### config.mk
export PLATFORM = asap7
export DESIGN_NAME = seven_segment_scanner
export DESIGN_NICKNAME = d
export VERILOG_FILES = /design/src/rtl/seven_segment_scanner.sv
export SDC_FILE = /design/constraint.sdc
export NUM_CORES = 1
export LEC_CHECK = 0
export ABC_AREA = 1
export BUFFER_PORTS_ARGS = -buffer_cell BUFx2_ASAP7_75t_R
export CAP_MARGIN = 10
export CORE_ASPECT_RATIO = 1.1
export CORE_UTILIZATION = 30
export CORNER = BC
export CTS_CLUSTER_SIZE = 28
export DETAILED_ROUTE_END_ITERATION = 8
export PLACE_DENSITY = 0.53
export REMOVE_ABC_BUFFERS = 1
export SYNTH_ARGS = -nofsm -noshare
export SYNTH_HDL_FRONTEND = slang
export SYNTH_SLANG_ARGS = --single-unit
### constraint.sdc
# times in ps, capacitances in fF
create_clock -name clk -period 220 [get_ports clk]
set_input_delay 11 -clock clk [delete_from_list [all_inputs] [get_ports clk]]
set_output_delay 11 -clock clk [all_outputs]
set_load 0.5 [all_outputs]
### src/rtl/seven_segment_scanner.sv
`default_nettype none
// ============================================================================
// Module   : seven_segment_scanner
// Brief    : 4-digit multiplexed seven-segment scanner with frame-synchronous
//            double buffering and per-slot dead time.
// Revision : 1.0 - initial release
// ============================================================================
module seven_segment_scanner #(
  parameter int PRESCALE = 1024,
  parameter int DEAD     = 16
) (
  input  logic        clk,
  input  logic        rst,
  input  logic [15:0] i_data,
  input  logic [3:0]  i_dp,
  input  logic [3:0]  i_blank,
  input  logic        i_load,
  output logic        o_pending,
  output logic [3:0]  o_nibble,
  output logic        o_dp,
  output logic [3:0]  o_digit,
  output logic        o_frame
);

  localparam int            CW     = (PRESCALE > 1) ? $clog2(PRESCALE) : 1;
  localparam logic [CW-1:0] c_last = CW'(PRESCALE - 1);

  logic [CW-1:0] r_cnt;
  logic [1:0]    r_idx;
  logic [15:0]   r_act_data;
  logic [3:0]    r_act_dp;
  logic [3:0]    r_act_blank;
  logic [15:0]   r_sh_data;
  logic [3:0]    r_sh_dp;
  logic [3:0]    r_sh_blank;
  logic          r_pending;

  logic w_wrap;
  logic w_boundary;
  logic w_live;
  logic w_en;

  assign w_wrap     = (r_cnt == c_last);
  assign w_boundary = w_wrap && (r_idx == 2'd3);

  always_ff @(posedge clk or posedge rst) begin
    if (rst) begin
      r_cnt <= '0;
      r_idx <= 2'd0;
    end else if (w_wrap) begin
      r_cnt <= '0;
      r_idx <= r_idx + 2'd1;
    end else begin
      r_cnt <= r_cnt + 1'b1;
    end
  end

  // The commit always takes the pre-edge shadow; a same-cycle load keeps pending set.
  always_ff @(posedge clk or posedge rst) begin
    if (rst) begin
      r_sh_data   <= 16'h0000;
      r_sh_dp     <= 4'h0;
      r_sh_blank  <= 4'h0;
      r_act_data  <= 16'h0000;
      r_act_dp    <= 4'h0;
      r_act_blank <= 4'h0;
      r_pending   <= 1'b0;
    end else begin
      if (i_load) begin
        r_sh_data  <= i_data;
        r_sh_dp    <= i_dp;
        r_sh_blank <= i_blank;
      end
      if (w_boundary && r_pending) begin
        r_act_data  <= r_sh_data;
        r_act_dp    <= r_sh_dp;
        r_act_blank <= r_sh_blank;
      end
      if (i_load) begin
        r_pending <= 1'b1;
      end else if (w_boundary) begin
        r_pending <= 1'b0;
      end
    end
  end

  generate
    if (DEAD == 0) begin : g_no_dead
      assign w_live = 1'b1;
    end else begin : g_dead
      localparam logic [CW-1:0] c_dead = CW'(DEAD);
      assign w_live = (r_cnt >= c_dead);
    end
  endgenerate

  assign w_en      = w_live && !r_act_blank[r_idx];
  assign o_digit   = w_en ? (4'b0001 << r_idx) : 4'b0000;
  assign o_dp      = w_en && r_act_dp[r_idx];
  assign o_nibble  = r_act_data[{r_idx, 2'b00} +: 4];
  assign o_frame   = (r_idx == 2'd0) && (r_cnt == '0);
  assign o_pending = r_pending;

endmodule
`default_nettype wire

======== Yosys cells after proc, flatten, opt, wreduce, memory -nomap -nowiden ========
Index checks and enable logic that the tools add are counted.
storage, ports and cells
  output and inout port bits .............. 11
  logic and storage cells ................. 34
  bits in registers ....................... 61
  bits of input ports ..................... 27
cells by class
  reductions and logical operators ........ 9
  shift-type cells ........................ 2
  magnitude comparators ................... 2
  add/sub/neg operators ................... 2
  muxes and demuxes ....................... 8
  eq/ne operators ......................... 2
operators with widths
  kind                                                                number
  indexed part select 16 x 5 -> 4 bit                                 1
  adder 10 x 1 -> 10 bit, second input constant                       1
  == test 10 bit, second input constant                               1
  greater-or-equal comparator 10 x 5 -> 1 bit, second input constant  1
  zero test 10 bit                                                    1
  two-way mux 10 bit                                                  1
  logical AND 1 bit                                                   5
  binary-select mux 1 bit (select 2 bit)                              2
  two-way mux 1 bit                                                   4
  two-way mux 4 bit                                                   1
  << shifter 1 x 2 -> 4 bit, first input constant                     1
  less-than comparator 2 x 3 -> 1 bit, second input constant          1
  adder 2 x 1 -> 2 bit, second input constant                         1
  == test 2 bit, second input constant                                1
  zero test 2 bit                                                     1
  nonzero test 2 bit                                                  1
  zero test 1 bit                                                     1

======== Depth between registers and ports, before layout ========
Gate-level depths: netlist of run 1.
  word-level depth ........................ 5
  gate-level depth with buffers ........... 8
  mapped depth without buffers ............ 7

======== Least setup slack after synthesis of run 1 ========
Ideal clock, no wire load.
  path type ............................... flip-flop to flip-flop
  from .................................... reg r_cnt[0]
  to ...................................... reg r_act_blank[2]
  buffers on the path ..................... 1
  cell stages (with the launch flop) ...... 8
  required time ........................... 205.0 ps
  arrival ................................. 174.9 ps
  path slack .............................. 30.1 ps
  setup time .............................. 15.0 ps
  clock period less this slack ............ 189.9 ps
  path through ............................ DFFASRHQNx1 NOR2x2 NAND2x2 NOR2x2 NAND3x2 BUFx6f NOR3x1 NOR2x2
between the ends
  cells in the longest elaborated chain, start to end .. 3
RTL lines
  element                 RTL line  source
  start, declared         28        logic [CW-1:0] r_cnt;
  start signal, assigned  54        r_cnt <= r_cnt + 1'b1;
  == test 10 bit          43        assign w_wrap = (r_cnt == c_last);
  logical AND 1 bit       44        assign w_boundary = w_wrap && (r_idx == 2'd3);
  logical AND 1 bit       74        if (w_boundary && r_pending) begin
  end signal, assigned    77        r_act_blank <= r_sh_blank;
  end, declared           32        logic [3:0] r_act_blank;
Every way passes these cells.
A chain may end at the register's enable or synchronous reset.

======== Worst setup path after layout of run 1 ========
  from .................................... reg r_idx[0]
  to ...................................... out o_dp
between the ends
  cells in the longest elaborated chain, start to end .. 5
  elaborated cells between the ends (all ways) .. 7
  those cells by class .................... mux: 4; reduce/logical: 3
RTL lines
  element                                  RTL line  source
  start, declared                          29        logic [1:0] r_idx;
  start signal, assigned                   52        r_idx <= r_idx + 2'd1;
  binary-select mux 1 bit (select 2 bit)   96        assign w_en = w_live && !r_act_blank[r_idx];
  two-way mux 1 bit (implied by the code)  96
  zero test 1 bit                          96
  logical AND 1 bit                        96
  logical AND 1 bit (*)                    98        assign o_dp = w_en && r_act_dp[r_idx];
  end, declared                            20        output logic o_dp,
Mark *: on every way between the ends. The rest lies on a longest branch, timed or not. The select of a mux whose other input is x is not followed.

==> impl_metrics.ini, run 1 <==
[drt]
drcViolationCount = 0
wl_per_cell_um = 1.38
ant_nets = 0
drt_iter0_markers = 21
dr.pass1.iters = 3
dr_total_vias = 3156
viasPerCell = 5.22
wl_um = 835

[floorplan]
num_rows = 48
die_w_um = 14.0
initial_core_util = 0.308
core_region_area_um2 = 155
die_area_um2 = 214
die_h_um = 15.2
io-pin-count = 38

[final_layout]
multiInputGateArea_um2 = 20.8
fin_cells = 605
diodes = 0
fin_nets = 532
seq_area_um2 = 23.1
design_area_um2 = 64.0
fillers = 805
drive_gt1_frac = 0.365
syn_to_final_growth_pct = 33.8

[yosys]
ys.flop_type = DFFASRHQNx1
syn_inst = 318
ys_types = 27
ys_ff_latch = 61
yosys_warnings = 1
netlist_area_um2 = 47.9
synth_sequential_area_ratio = 0.483
avgSynthCellArea_um2 = 0.150
synthArstFlopShare = 1.00

[critical_path]
cp.required_ps = 209
path_delay_family = flip-flops
cp_num_buf_inv = 2
worstPathMaxFanout = 5
start_kind = flop
worstReg2RegEnd = r_act_blank[0]
worstSetupPathType = flop to primary output
critPathSlowestCell = DFFASRHQNx1
worstPathArrival_ps = 205
cp_num_cells = 7
reg2reg_depth = 7
r2r-start = r_cnt[0]
endpoint = o_dp
critPathMaxStageDelay_ps = 56
critical_path.cell_chain = BUFx3 -> AND2x4 -> AOI22x1 -> NAND2x1 -> NOR2x1 -> OA21x2 -> BUFx3
reg2reg_slack_ps = 12
cp-startpoint = r_idx[0]
cp_common_cell = BUFx3
worstSetupEndpointType = primary output

[power_and_ir_drop]
seqPwrFrac = 0.405
power_uw = 749
clockPowerShare = 0.454
swShare = 0.277
p_per_area_mw_per_mm2 = 11700
combPwrFrac = 0.141
intPower_uw = 541
p_sw_uw = 208
leakagePower_nw = 31.2
peakVddDrop_mv = 3.28

[grt]
grt_pass1_wl_mm = 1.40
grtUsageTotal = 0.0531
grt_overflow = 0
grt_max_degree = 35
grt_pass1_vias = 3123

[timing]
finalHoldViolations = 0
rsz0062_at_grt = true
relSlewSlack = 0.630
period_needed_ps = 216
max_freq_mhz = 4630
worst_slew_pin_slew_ps = 118
fin_crit_sh = 0.982
fin_skew_ps = 3.04
drv_slew = 0
setup_violations = 0

[placement]
dp_cells = 506
gp_congestion = 0.523
port_buffers = 37
place_area_um2 = 55.6
dp_hpwl_um = 580

[cts]
root_buffer = BUFx4
htreeDepth = 3
clock_sinks = 61
clk_pin_slew_ps = 15
cts_tree = done
clk_path_buf_depth = 2
insertion_delay_ps = 46
cts_buffers = 9

[status]
status = complete, no violations

[worst_hold_path]
hp-class = primary input to flop
hold_path_depth = 5
min_from = i_data[7]

[run]
max_cap_viol_count = 0
-- state kept, by name (all words and copies together) (netlist names) --
register and cells:
r_act_data 16, r_act_dp 4, o_pending 1, r_sh_blank 4, r_sh_data 16, r_cnt 10
r_idx 2, r_sh_dp 4, r_act_blank 4
-- placed cells by master (no fill, tap or decap) --
master       count
OAI21x1          1
AND2x2           7
INVx2            2
AOI21x1         24
INVx1           55
AND4x2           1
OA21x2           3
TIEHIx1         61
AND2x4           1
OR2x2            1
AO21x1          32
BUFx6f           6
NOR2x2          12
AO22x1           7
NAND2x1          2
NAND3x2          1
XOR2x2           7
XNOR2x2          1
NAND2x2          3
NOR3x1          25
BUFx2          110
BUFx4            9
NOR2x1          50
BUFx3           19
DFFASRHQNx1     61
BUFx8            1
AND4x1           1
AOI22x1          2
AND3x1           2
BUFx12           2
-- repair_timing --
action                                  in CTS  in global routing
resized for setup                            4                  4
endpoints found under the setup margin       5                  9
endpoints found under the hold margin       57                  3
setup buffers                                7                  4
hold buffers                                73                  1
gates cloned                                 0                  0
pin swaps                                    1                  1
-- cell type report --
| type | count | area share |
|---|---|---|
| tie cells | 61 | 0.0417 |
| repair buffers | 132 | 0.161 |
| flip-flops and latches | 61 | 0.361 |
| multi-input cells | 183 | 0.325 |
| inverters | 57 | 0.0394 |
| well taps | 96 | 0.0437 |
| clock buffers | 15 | 0.0278 |
-- cells in the mapped netlist (2+ instances only) --
master | count | area share
AO22x1 | 7 | 0.019
NAND2x2 | 3 | 0.0091
AND3x1 | 2 | 0.0037
NOR2x2 | 9 | 0.027
DFFASRHQNx1 | 61 | 0.48
AOI22x1 | 2 | 0.0061
INVx1 | 56 | 0.051
XOR2x2 | 7 | 0.023
NOR3x1 | 25 | 0.084
OA21x2 | 3 | 0.0064
BUFx2 | 7 | 0.011
BUFx3 | 3 | 0.0055
BUFx6f | 5 | 0.015
AOI21x1 | 24 | 0.059
NOR2x1 | 53 | 0.097
NAND2x1 | 2 | 0.0037
AO21x1 | 32 | 0.059
AND2x2 | 8 | 0.015
-- worst min path at each step --
stage	endpoint	slack, ps
3_3_place_gp	r_sh_dp[3]	25
3_5_place_dp	r_sh_dp[3]	25
6_report	r_sh_data[7]	11
4_1_cts	r_cnt[1]	1
2_1_floorplan	o_pending	12
5_1_grt	r_sh_data[13]	7
-- per-stage QoR --
stage | setup TNS [ps] | util | hold WS, ps | worst slack (ps)
detailed placement | 0 | 0.358 | 25.0 | 13.1
CTS | 0 | 0.410 | 1.13 | 1.05
floorplan | -1180 | - | 12.3 | -50.3
global placement | 0 | 0.358 | 24.9 | 17.5
global route | -24.8 | 0.412 | 6.82 | -5.57
finish | 0 | 0.412 | 11.3 | 3.93
-- worst reg2reg max path, stage delays in order (launching register included) --
cell	delay, ps
DFFASRHQNx1	55
NOR2x2	20
NAND2x2	17
NOR2x2	20
NAND3x2	29
BUFx3	27
NOR3x1	17
NOR2x2	9
-- power by group through the flow --
stage          combinational [mW]  clock, mW  sequential (mW)
2_1_floorplan              0.0468          0            0.309
5_1_grt                     0.112      0.363            0.304
4_1_cts                     0.105      0.348            0.303
6_report                    0.106      0.340            0.303
3_5_place_dp               0.0705          0            0.310
3_3_place_gp               0.0703          0            0.310
-- kinds of logic after synthesis --
| logic type | share of synthesized area |
|---|---|
| compound gates | 0.151 |
| xor+xnor | 0.0268 |
| buf+inv | 0.0862 |
| flops | 0.483 |
| other cells | 0.000914 |
| simple gates | 0.252 |
-- routing by layer --
| metal | track usage | wire length (um) |
|---|---|---|
| M2 | 0.105 | 327 |
| M3 | 0.110 | 426 |
| M4 | 0.0170 | 40 |
| M5 | 0.0282 | 41 |
| M6 | 0 | 0 |
| M7 | 0 | 0 |
Power figures use the tool's default switching activity.
==> run 2, diff against run 1 <==
--- a/config.mk
+++ b/config.mk
@@ -8,12 +8,14 @@
 export ABC_AREA = 1
 export BUFFER_PORTS_ARGS = -buffer_cell BUFx2_ASAP7_75t_R
 export CAP_MARGIN = 10
+export CELL_PAD_IN_SITES_DETAIL_PLACEMENT = 0
+export CELL_PAD_IN_SITES_GLOBAL_PLACEMENT = 1
 export CORE_ASPECT_RATIO = 1.1
 export CORE_UTILIZATION = 30
 export CORNER = BC
 export CTS_CLUSTER_SIZE = 28
 export DETAILED_ROUTE_END_ITERATION = 8
-export PLACE_DENSITY = 0.53
+export PLACE_DENSITY = 0.63
 export REMOVE_ABC_BUFFERS = 1
 export SYNTH_ARGS = -nofsm -noshare
 export SYNTH_HDL_FRONTEND = slang
==> constraint.sdc (replaced) <==
# times in ps, capacitances in fF
create_clock -name clk -period 190 [get_ports clk]
set_input_delay 9.5 -clock clk [delete_from_list [all_inputs] [get_ports clk]]
set_output_delay 9.5 -clock clk [all_outputs]
set_load 0.5 [all_outputs]
==> run 2 against run 1 <==
Against the previous run: power rose by 15%; largest cell class unchanged; the flow now finishes with violations (setup timing); sequential power up 16%; register-to-register slack got worse by 5 ps; clock power rose by 13%.
==> impl_metrics.ini, run 2 (synthesis results as in run 1) <==
[critical_path]
worstPathArrival_ps = 197
path_delay_family = buffers and inverters
critical_path.cell_chain = BUFx6f -> INVx3 -> NOR2x1 -> BUFx3 -> AO22x2 -> AO21x1 -> BUFx2
worstPathMaxFanout = 6
cp_num_buf_inv = 4
worstSetupEndpointType = primary output
cp.required_ps = 181
critPathMaxStageDelay_ps = 47
critPathSlowestCell = DFFASRHQNx1
reg2reg_slack_ps = 7
start_kind = flop
worstSetupPathType = flop to primary output

[drt]
drt_iter0_markers = 38
drcViolationCount = 0
wl_um = 857
wl_per_cell_um = 1.38
viasPerCell = 5.20
dr.pass1.iters = 3
ant_nets = 0
dr_total_vias = 3230

[grt]
grt_overflow = 0
grt_max_degree = 62
grt_pass1_vias = 3208
grt_pass1_wl_mm = 1.45
grtUsageTotal = 0.0535

[final_layout]
syn_to_final_growth_pct = 38.2
fillers = 830
fin_cells = 621
final_core_util = 0.426
top_regs = r_act_data x16, r_sh_data x16, r_cnt x10
seq_area_um2 = 23.1
fin_nets = 547
drive_gt1_frac = 0.400
final_common_cell = BUFx2
multiInputGateArea_um2 = 21.3
diodes = 0
final_cell_mix = BUFx2, DFFASRHQNx1, TIEHIx1

[cts]
clock_sinks = 61
cts_buffers = 9
htreeDepth = 3
root_buffer = BUFx4
cts_tree = done
clk_path_buf_depth = 2
clk_pin_slew_ps = 15
insertion_delay_ps = 46

[power_and_ir_drop]
leakagePower_nw = 34.2
power_uw = 859
peakVddDrop_mv = 3.24
p_per_area_mw_per_mm2 = 13000

[timing]
setup_violations = 9
drv_slew = 0
fin_crit_sh = 1.09
fin_skew_ps = 2.66
rsz0062_at_grt = true
period_needed_ps = 207
finalHoldViolations = 0
setup_slack_ps = -16.6
relSlewSlack = 0.674
max_freq_mhz = 4840
worst_slew_pin_slew_ps = 104

[floorplan]
core_region_area_um2 = 155
num_rows = 48
io-pin-count = 38
die_w_um = 14.0
initial_core_util = 0.308
die_area_um2 = 214
die_h_um = 15.2

[worst_hold_path]
hp-class = primary input to asynchronous set/reset pin

[run]
max_cap_viol_count = 0

[placement]
dp_cells = 515
dp_hpwl_um = 582
gp_congestion = 0.508
port_buffers = 37

[status]
violations = setup timing
status = finished with violations
[run 2: cell count changes in the layout (fill, tap and decap cells not counted), moves of 2 or more]
cell / change
AO22x1: -3
BUFx3: +14
NOR3x1: -3
NOR3x2: +3
AO22x2: +3
INVx1: -2
[run 2: area by class of cell]
cell class                      instances  share of cell area
Tap cell                               96              0.0423
Tie cell                               61              0.0403
Inverter                               57              0.0388
Sequential cell                        61               0.350
Clock buffer                           16              0.0264
Timing Repair Buffer                  147               0.181
Multi-Input combinational cell        183               0.322
[run 2: repair_timing]
item / 4_1_cts / 5_1_grt
pin swaps: 14 / 8
endpoints found under the hold margin: 86 / 0
gates resized for setup: 16 / 12
setup buffers: 10 / 4
setup endpoints to repair: 10 / 34
hold buffers: 75 / 0
cloned: 0 / 1
[run 2: stage by stage]
stage | TNS [ps] | setup WS, ps | hold WS, ps | cell area, um2
4_1_cts | -152 | -17.3 | 8.22 | 64.9
6_report | -142 | -16.6 | 6.67 | 66.1
3_3_place_gp | 0 | 8.18 | 23.4 | 56.4
2_1_floorplan | -1968 | -80.3 | 10.8 | 48.9
3_5_place_dp | 0 | 7.12 | 23.5 | 56.4
5_1_grt | -240 | -27.6 | 6.70 | 66.1
[run 2: worst min-delay path, cell delays in order]
cell	delay, ps
BUFx2	10
BUFx2	12
BUFx2	13
INVx2	5
BUFx6f	24
[run 2: report_power, final]
group	internal [mW]	switching [mW]	total [mW]
clock network	0.216	0.168	0.385
registers	0.338	0.0133	0.351
logic	0.0624	0.0606	0.123
total	0.616	0.242	0.859
[run 2: worst paths after layout]
| kind | startpoint | endpoint | depth (start not counted) |
|---|---|---|---|
| max | r_idx[0] | o_nibble[3] | 7 |
| min | rst | r_sh_data[3] | 5 |
| max reg2reg | r_cnt[0] | r_act_data[5] | 8 |
| min reg2reg | r_act_dp[3] | r_act_dp[3] | 3 |
| max in group asynchronous | rst | r_sh_data[10] | 5 |
| min in group clk | i_data[3] | r_sh_data[3] | 5 |
[run 2: per-layer routing]
layer,track usage,vias to the layer above,share of wire,wire length (um)
M7,0,-,0,0
M6,0,0,0,0
M5,0.0225,0,0.040,34
M4,0.0180,33,0.051,44
M3,0.110,89,0.51,439
M2,0.112,1776,0.40,339
M1,-,1332,-,-
